### src/rtl/control_sequencer.sv
// control_sequencer: T-state controller for a small accumulator machine.
// It steps IDLE -> T1..T6 per instruction (HALT after a halt opcode) and
// decodes the 12-bit control word from the current state and ir_op.
// Build option: define SEQ_JMP_EN to enable the jump opcode (T4 = ei + pc_load).
// Without it, the jump opcode runs as a NOP and pc_load stays 0.
module control_sequencer #(
   parameter logic [3:0] OP_LDA = 4'b0000,
   parameter logic [3:0] OP_ADD = 4'b0001,
   parameter logic [3:0] OP_SUB = 4'b0010,
   parameter logic [3:0] OP_JMP = 4'b0011,
   parameter logic [3:0] OP_OUT = 4'b1110,
   parameter logic [3:0] OP_HLT = 4'b1111
) (
   input  logic        CLK,
   input  logic        RESET,
   input  logic        run,
   input  logic [3:0]  ir_op,
   output logic [11:0] ctrl_word,
   output logic        pc_load,
   output logic        hlt,
   output logic [2:0]  tstate,
   output logic        busy
);

   // Bit positions inside ctrl_word = {cp,ep,lm,ce,li,ei,la,ea,su,eu,lb,lo}
   localparam int CP = 11;
   localparam int EP = 10;
   localparam int LM = 9;
   localparam int CE = 8;
   localparam int LI = 7;
   localparam int EI = 6;
   localparam int LA = 5;
   localparam int EA = 4;
   localparam int SU = 3;
   localparam int EU = 2;
   localparam int LB = 1;
   localparam int LO = 0;

   // Encoding doubles as the externally visible T-state number
   typedef enum logic [2:0] {
      S_IDLE = 3'd0,
      S_T1   = 3'd1,
      S_T2   = 3'd2,
      S_T3   = 3'd3,
      S_T4   = 3'd4,
      S_T5   = 3'd5,
      S_T6   = 3'd6,
      S_HALT = 3'd7
   } state_t;

   state_t state_reg;

   // State register: reset wins over everything; run only matters in IDLE and T6
   always_ff @(posedge CLK) begin
      if (RESET) begin
         state_reg <= S_IDLE;
      end else begin
         case (state_reg)
            S_IDLE:  state_reg <= run ? S_T1 : S_IDLE;
            S_T1:    state_reg <= S_T2;
            S_T2:    state_reg <= S_T3;
            S_T3:    state_reg <= S_T4;
            S_T4:    state_reg <= (ir_op == OP_HLT) ? S_HALT : S_T5;
            S_T5:    state_reg <= S_T6;
            S_T6:    state_reg <= run ? S_T1 : S_IDLE;
            S_HALT:  state_reg <= S_HALT;
            default: state_reg <= S_IDLE;
         endcase
      end
   end

   // Control-word decode: fetch in T1-T3, opcode-dependent execute in T4-T6.
   // Anything not matched (undefined opcodes, HLT, IDLE, HALT) leaves all bits 0.
   always_comb begin
      ctrl_word = 12'h000;
      pc_load   = 1'b0;
      case (state_reg)
         S_T1: begin
            ctrl_word[EP] = 1'b1;
            ctrl_word[LM] = 1'b1;
         end
         S_T2: begin
            ctrl_word[CP] = 1'b1;
         end
         S_T3: begin
            ctrl_word[CE] = 1'b1;
            ctrl_word[LI] = 1'b1;
         end
         S_T4: begin
            if (ir_op == OP_LDA || ir_op == OP_ADD || ir_op == OP_SUB) begin
               ctrl_word[EI] = 1'b1;
               ctrl_word[LM] = 1'b1;
            end else if (ir_op == OP_OUT) begin
               ctrl_word[EA] = 1'b1;
               ctrl_word[LO] = 1'b1;
`ifdef SEQ_JMP_EN
            end else if (ir_op == OP_JMP) begin
               ctrl_word[EI] = 1'b1;
               pc_load       = 1'b1;
`else
            end else if (ir_op == OP_JMP) begin
               ctrl_word = 12'h000;
`endif
            end
         end
         S_T5: begin
            if (ir_op == OP_LDA) begin
               ctrl_word[CE] = 1'b1;
               ctrl_word[LA] = 1'b1;
            end else if (ir_op == OP_ADD || ir_op == OP_SUB) begin
               ctrl_word[CE] = 1'b1;
               ctrl_word[LB] = 1'b1;
            end
         end
         S_T6: begin
            if (ir_op == OP_ADD || ir_op == OP_SUB) begin
               ctrl_word[EU] = 1'b1;
               ctrl_word[LA] = 1'b1;
               ctrl_word[SU] = (ir_op == OP_SUB);
            end
         end
         default: begin
            ctrl_word = 12'h000;
         end
      endcase
   end

   // Status outputs follow the registered state directly
   always_comb begin
      tstate = state_reg;
      hlt    = (state_reg == S_HALT);
      busy   = (state_reg != S_IDLE) && (state_reg != S_HALT);
   end

endmodule

### config.mk
export PLATFORM = asap7
export DESIGN_NAME = control_sequencer
export DESIGN_NICKNAME = d
export VERILOG_FILES = /design/src/rtl/control_sequencer.sv
export SDC_FILE = /design/constraint.sdc
export NUM_CORES = 1
export LEC_CHECK = 0
export BUFFER_PORTS_ARGS = -buffer_cell BUFx2_ASAP7_75t_R
export CAP_MARGIN = 20
export CORE_UTILIZATION = 35
export CORNER = TC
export DETAILED_ROUTE_END_ITERATION = 7
export GPL_TIMING_DRIVEN = 0
export HOLD_SLACK_MARGIN = 3.0
export PLACE_DENSITY = 0.68
export SLEW_MARGIN = 15
export SYNTH_ARGS = -nofsm -noshare
export SYNTH_HDL_FRONTEND = slang
export SYNTH_SLANG_ARGS = --single-unit
export TNS_END_PERCENT = 100
### constraint.sdc
# times in ps, capacitances in fF
create_clock -name CLK -period 170 [get_ports CLK]
set_input_delay 8.5 -clock CLK [delete_from_list [all_inputs] [get_ports CLK]]
set_output_delay 8.5 -clock CLK [all_outputs]
set_load 2 [all_outputs]
# Yosys cells after proc, flatten, opt, wreduce, memory -nomap -nowiden

Index checks and enable logic that the tools add are counted.
Widths: inputs -> output; s select.

Output and inout bits: 18
Word-level logic and storage cells: 42
Bits of input ports: 7
Register bits: 3

Mux-type cells: 21
Equality and inequality tests: 12
Reduce and logical (&&, ||, !) cells: 8

Operators with widths:

| operator           | count |
|---|---|
| $pmux 3 s7         | 1 |
| $eq 3x3->1 const B | 4 |
| $mux 1             | 12 |
| $eq 4x4->1 const B | 2 |
| $pmux 2 s2         | 2 |
| $eq 3x2->1 const B | 2 |
| $mux 5             | 1 |
| $eq 4x1->1 const B | 1 |
| $eq 4x2->1 const B | 1 |
| $logic_not 4->1    | 1 |
| $mux 2             | 2 |
| $pmux 1 s2         | 2 |
| $eq 3x1->1 const B | 1 |
| $logic_not 3->1    | 1 |
| $logic_or 1x1->1   | 3 |
| $ne 3x3->1 const B | 1 |
| $pmux 1 s3         | 1 |
| $reduce_bool 3->1  | 1 |
| $reduce_or 2->1    | 1 |
| $logic_and 1x1->1  | 1 |

# Depth between registers and ports, before layout

Depth in word-level cells: 5
Depth in mapped cells: 5
Depth with buffers taken out: 4

# Worst setup path before layout

Ideal clock, no wire load.

Path kind: reg2out
Start point: register state_reg[2], in the netlist tstate[2]
End point: output port ctrl_word[4]
Cell stages (with the launch flop): 6
Path buffers: 2
Required time: 161.5 ps
Setup slack: -27.9 ps
Data arrival time: 189.4 ps
Cells stage by stage: DFFHQNx1 > BUFx12f > INVx8 > AND3x4 > AND5x1 > BUFx2

Word-level cells in the longest chain between the ends: 2

RTL lines:

| element                  | line | RTL |
|---|---|---|
| start: declaration       | 51   | `state_t state_reg;` |
| start signal: assignment | 59   | `S_IDLE: state_reg <= run ? S_T1 : S_IDLE;` |
| start signal: assignment | 63   | `S_T4: state_reg <= (ir_op == OP_HLT) ? S_HALT : S_T5;` |
| start signal: assignment | 65   | `S_T6: state_reg <= run ? S_T1 : S_IDLE;` |
| $eq 3x3->1               | 77   | `case (state_reg)` |
| $mux 1                   | 77   |  |
| end: declaration         | 18   | `output logic [11:0] ctrl_word,` |

Every way passes these cells.

# Worst setup path in the final report

Start point: register state_reg[2], in the netlist tstate[2]
End point: output port ctrl_word[8]

Word-level cells in the longest chain between the ends: 2
Elaborated cells between the ends (all ways): 3
Classes of those cells: eq/ne: 2; mux: 1

RTL lines:

| element                                         | line |
|---|---|
| $eq 3x2->1 / $eq 3x3->1 (equally long branches) | 77 |
| $pmux 1 s2 (*)                                  | 77 |

Every way passes the cells marked *; elsewhere a longest branch is shown, timed or not.

==> report_table.html <==
<table>
<tr><th>Metric</th><th>Value</th></tr>
<tr><th colspan="2">Final layout</th></tr>
<tr><td>Final layout net count</td><td>97</td></tr>
<tr><td>Flip-flop count of the largest register, all copies and words added</td><td>3</td></tr>
<tr><td>Count of filler cells inserted in the layout</td><td>90</td></tr>
<tr><td>Final core utilization</td><td>0.687</td></tr>
<tr><td>Proportion of layout cells with a drive suffix above 1</td><td>0.708</td></tr>
<tr><td>Area added between synthesis and finish</td><td>81.6%</td></tr>
<tr><td>Ant diodes</td><td>0</td></tr>
<tr><td>Count of placed standard cells in the final layout, fillers left out</td><td>117</td></tr>
<tr><td>Commonest cells after routing, fill and taps aside</td><td>BUFx3_ASAP7_75t_R (19), BUFx2_ASAP7_75t_R (19), AND3x1_ASAP7_75t_R (7), BUFx6f_ASAP7_75t_R (6), AND2x2_ASAP7_75t_R (5)</td></tr>
<tr><th colspan="2">Clock network</th></tr>
<tr><td>Number of buffers between clock root and the deepest sink</td><td>2</td></tr>
<tr><td>Cts bufs inserted</td><td>3</td></tr>
<tr><td>Clock insertion delay at the later pin of the skew report</td><td>34 ps</td></tr>
<tr><td>CTS tree</td><td>done</td></tr>
<tr><td>CTS Sinks</td><td>3</td></tr>
<tr><td>CTS root buf</td><td>BUFx2_ASAP7_75t_R</td></tr>
<tr><td>Clock-pin slew on the worst setup and hold paths</td><td>10 ps</td></tr>
<tr><td>Total number of H-tree levels</td><td>1</td></tr>
<tr><th colspan="2">STA</th></tr>
<tr><td>Final setup violation count</td><td>16</td></tr>
<tr><td>Final worst setup slack</td><td>-59.3 ps</td></tr>
<tr><td>Least-Margin Pin Slew</td><td>40.6 ps</td></tr>
<tr><td>Max-slew violations</td><td>0</td></tr>
<tr><td>Ratio of final minimum period to clock period</td><td>1.35</td></tr>
<tr><td>Setup repair after global routing missed its margin</td><td>true</td></tr>
<tr><td>Max Fclk</td><td>4360 MHz</td></tr>
<tr><td>Final hold violation count</td><td>0</td></tr>
<tr><td>Final sum of negative setup slack</td><td>-650 ps</td></tr>
<tr><td>Final Critical Period</td><td>229 ps</td></tr>
<tr><td>Largest clock skew in the final design</td><td>1.05 ps</td></tr>
<tr><td>Worst-case headroom to the max-slew limit</td><td>0.873</td></tr>
<tr><th colspan="2">Setup path</th></tr>
<tr><td>CP Class</td><td>reg2out</td></tr>
<tr><td>Sort of element at the end of the critical path</td><td>primary output</td></tr>
<tr><td>Reg2Reg Setup Slack</td><td>-44 ps</td></tr>
<tr><td>Endpoint required time on the critical path</td><td>162 ps</td></tr>
<tr><td>Largest fanout of any net on the critical path</td><td>7</td></tr>
<tr><td>Worst r2r src</td><td>tstate[2]</td></tr>
<tr><td>Startpoint type of the worst setup path</td><td>flip-flop</td></tr>
<tr><td>R2R cell count</td><td>7</td></tr>
<tr><td>Critical Path Source</td><td>tstate[2]</td></tr>
<tr><td>Arrival time at the worst endpoint</td><td>221 ps</td></tr>
<tr><td>Endpoint of the most critical register-to-register path</td><td>tstate[1]</td></tr>
<tr><th colspan="2">Min path</th></tr>
<tr><td>Worst Hold Endpoint</td><td>tstate[2]</td></tr>
<tr><td>Hold Path Cell Cnt</td><td>3</td></tr>
<tr><td>Startpoint of the lowest-slack hold path</td><td>RESET</td></tr>
<tr><td>Min-delay worst type</td><td>in2reg</td></tr>
<tr><th colspan="2">Logic synthesis</th></tr>
<tr><td>Synthesized instance count</td><td>50</td></tr>
<tr><td>Warning count from the yosys run</td><td>1</td></tr>
<tr><td>Sequential fraction of the synthesis area</td><td>0.153</td></tr>
<tr><td>Mean cell area of the mapped netlist</td><td>0.114 sq um</td></tr>
<tr><td>Netlist Area Pre-Place</td><td>5.72 sq um</td></tr>
<tr><td>Unique masters post-synth</td><td>23</td></tr>
<tr><td>Top-area cell type share of the netlist area</td><td>0.153</td></tr>
<tr><td>Total of flip-flops plus latches after synthesis</td><td>3</td></tr>
<tr><td>Cell type with the largest total area after synthesis</td><td>DFFHQNx1_ASAP7_75t_R</td></tr>
<tr><td>Net count after synthesis</td><td>57</td></tr>
<tr><td>Ranking of synthesized cells by area</td><td>DFFHQNx1_ASAP7_75t_R (15%), AND3x1_ASAP7_75t_R (11%), AND2x2_ASAP7_75t_R (9.2%), OA21x2_ASAP7_75t_R (5.4%), AND5x2_ASAP7_75t_R (5.1%)</td></tr>
<tr><th colspan="2">Route</th></tr>
<tr><td>Via count</td><td>561</td></tr>
<tr><td>WL M3</td><td>63 um</td></tr>
<tr><td>Length of the first detailed-routing pass in iterations</td><td>2</td></tr>
<tr><td>M4 wire len</td><td>17 um</td></tr>
<tr><td>Routed via count divided by cell count</td><td>4.79</td></tr>
<tr><td>DRC viols</td><td>0</td></tr>
<tr><td>Top routing layer used</td><td>M5</td></tr>
<tr><td>Remaining number of nets flagged by the antenna check after routing</td><td>0</td></tr>
<tr><td>Sum of routed wire length over all layers</td><td>135 um</td></tr>
<tr><td>Detailed-route wire length per cell</td><td>1.15 um</td></tr>
<tr><td>DRT M2 WL</td><td>45 um</td></tr>
<tr><td>Initial DRC Count</td><td>5</td></tr>
<tr><th colspan="2">Pwr</th></tr>
<tr><td>Reported leakage power</td><td>12.1 nW</td></tr>
<tr><td>Tot Pwr</td><td>0.149 mW</td></tr>
<tr><td>Power Dens Cells</td><td>14300 nW/um^2</td></tr>
<tr><td>Highest ir drop seen on vdd</td><td>0.00321 V</td></tr>
<tr><th colspan="2">Global routing</th></tr>
<tr><td>Wire length of the first global-routing pass</td><td>230 um</td></tr>
<tr><td>GRT Total Usage</td><td>0.0495</td></tr>
<tr><td>Largest net degree at the start of global routing</td><td>11</td></tr>
<tr><td>Number of global-route vias before repair</td><td>596</td></tr>
<tr><td>Residual overflow from global routing</td><td>0</td></tr>
<tr><th colspan="2">Place</th></tr>
<tr><td># port buffers</td><td>23</td></tr>
<tr><td>Detailed Place HPWL</td><td>95.4 um</td></tr>
<tr><td>Routability congestion estimate from global placement</td><td>0.507</td></tr>
<tr><td>Placed cells</td><td>101</td></tr>
<tr><th colspan="2">Die</th></tr>
<tr><td>Height of the chip</td><td>6.04 um</td></tr>
<tr><td>Die footprint</td><td>36.5 sq um</td></tr>
<tr><td>Standard-cell row count</td><td>14</td></tr>
<tr><td>Die X</td><td>6.04 um</td></tr>
<tr><td>Std-Cell Core Area</td><td>15.1 sq um</td></tr>
<tr><td>Initial core utilization</td><td>0.378</td></tr>
<tr><td>Count of pins on the block boundary</td><td>25</td></tr>
<tr><th colspan="2">Run</th></tr>
<tr><td>Max capacitance violation total</td><td>0</td></tr>
<tr><th colspan="2">Status</th></tr>
<tr><td>Run status</td><td>finished, violations left</td></tr>
<tr><td>Violations in the final reports</td><td>setup timing</td></tr>
</table>
power breakdown:
group | switching [mW] | leakage, nW | internal (mW)
Combinational | 0.0375 | 11.1 | 0.0486
Clock | 0.0113 | 0.273 | 0.0234
Sequential | 0.00251 | 0.677 | 0.0255
Total | 0.0513 | 12.1 | 0.0975
cells in the mapped netlist:
| cell type | count |
|---|---|
| BUFx12f_ASAP7_75t_R | 1 |
| OR3x1_ASAP7_75t_R | 1 |
| AO21x1_ASAP7_75t_R | 3 |
| AND4x1_ASAP7_75t_R | 1 |
| AND3x4_ASAP7_75t_R | 1 |
| TIELOx1_ASAP7_75t_R | 1 |
| XOR2x2_ASAP7_75t_R | 1 |
| NOR2x1_ASAP7_75t_R | 3 |
| DFFHQNx1_ASAP7_75t_R | 3 |
| INVx1_ASAP7_75t_R | 4 |
| INVx8_ASAP7_75t_R | 1 |
| AOI211x1_ASAP7_75t_R | 1 |
| AND3x1_ASAP7_75t_R | 7 |
| AO22x1_ASAP7_75t_R | 2 |
| BUFx3_ASAP7_75t_R | 3 |
| AND2x2_ASAP7_75t_R | 6 |
| OA21x2_ASAP7_75t_R | 3 |
| BUFx2_ASAP7_75t_R | 2 |
| INVx2_ASAP7_75t_R | 2 |
| AND5x2_ASAP7_75t_R | 1 |
| XNOR2x2_ASAP7_75t_R | 1 |
| AND5x1_ASAP7_75t_R | 1 |
| NOR3x1_ASAP7_75t_R | 1 |
timing repair:
item,CTS,global route
resized for setup,14,3
pin swaps,3,0
endpoints found under the setup margin,15,17
hold endpoints to repair,1,0
hold buffers,1,0
setup buffers,8,4
layer usage:
layer  vias to the layer above  track usage
M7                           -            0
M6                           0            0
M5                           0       0.0270
M4                          13       0.0239
M3                          34        0.103
M2                         273       0.0876
M1                         241            -
metrics by stage:
stage / area, sq um / hold slack [ps] / worst slack [ps]
finish: 10.4 / 3.09 / -59.3
global route: 10.4 / 3.61 / -64.4
floorplan: 5.99 / 4.97 / -14.9
CTS: 10.0 / 3.41 / -56.9
global placement: 8.49 / 23.6 / -32.4
detailed placement: 8.49 / 24.0 / -33.6
worst max path at each step:
stage | depth (start not counted) | endpoint | slack [ps]
2_1_floorplan | 5 | tstate[1] | -15
3_3_place_gp | 6 | ctrl_word[9] | -32
3_5_place_dp | 6 | ctrl_word[9] | -34
4_1_cts | 6 | ctrl_word[8] | -57
5_1_grt | 6 | ctrl_word[4] | -64
6_report | 6 | ctrl_word[8] | -59
critical path, cell delays in order (launching register included):
cell                  delay [ps]
DFFHQNx1_ASAP7_75t_R          51
BUFx12_ASAP7_75t_R            32
BUFx6f_ASAP7_75t_R            21
AND3x1_ASAP7_75t_R            17
BUFx3_ASAP7_75t_R             19
AO21x1_ASAP7_75t_R            22
BUFx2_ASAP7_75t_R             22
kinds of logic after synthesis:
logic type | count (synthesis) | synth area share
and+or+nand+nor | 22 | 0.413
buffers and inverters | 13 | 0.194
xor gates and xnor gates | 2 | 0.0561
DFF | 3 | 0.153
AOI/OAI and AO/OA | 9 | 0.176
other | 1 | 0.00765
layout make-up:
| cell class | instances | area [sq um] | share of cell area |
|---|---|---|---|
| Clock buffer | 4 | 0.292 | 0.0281 |
| Sequential cell | 3 | 0.875 | 0.0843 |
| Tie cell | 1 | 0.0437 | 0.00421 |
| Tap cell | 28 | 0.816 | 0.0787 |
| Multi-Input combinational cell | 33 | 4.05 | 0.390 |
| Timing Repair Buffer | 35 | 3.15 | 0.303 |
| Inverter | 7 | 0.437 | 0.0421 |
| Buffer | 6 | 0.714 | 0.0688 |
Power figures use the tool's default switching activity.
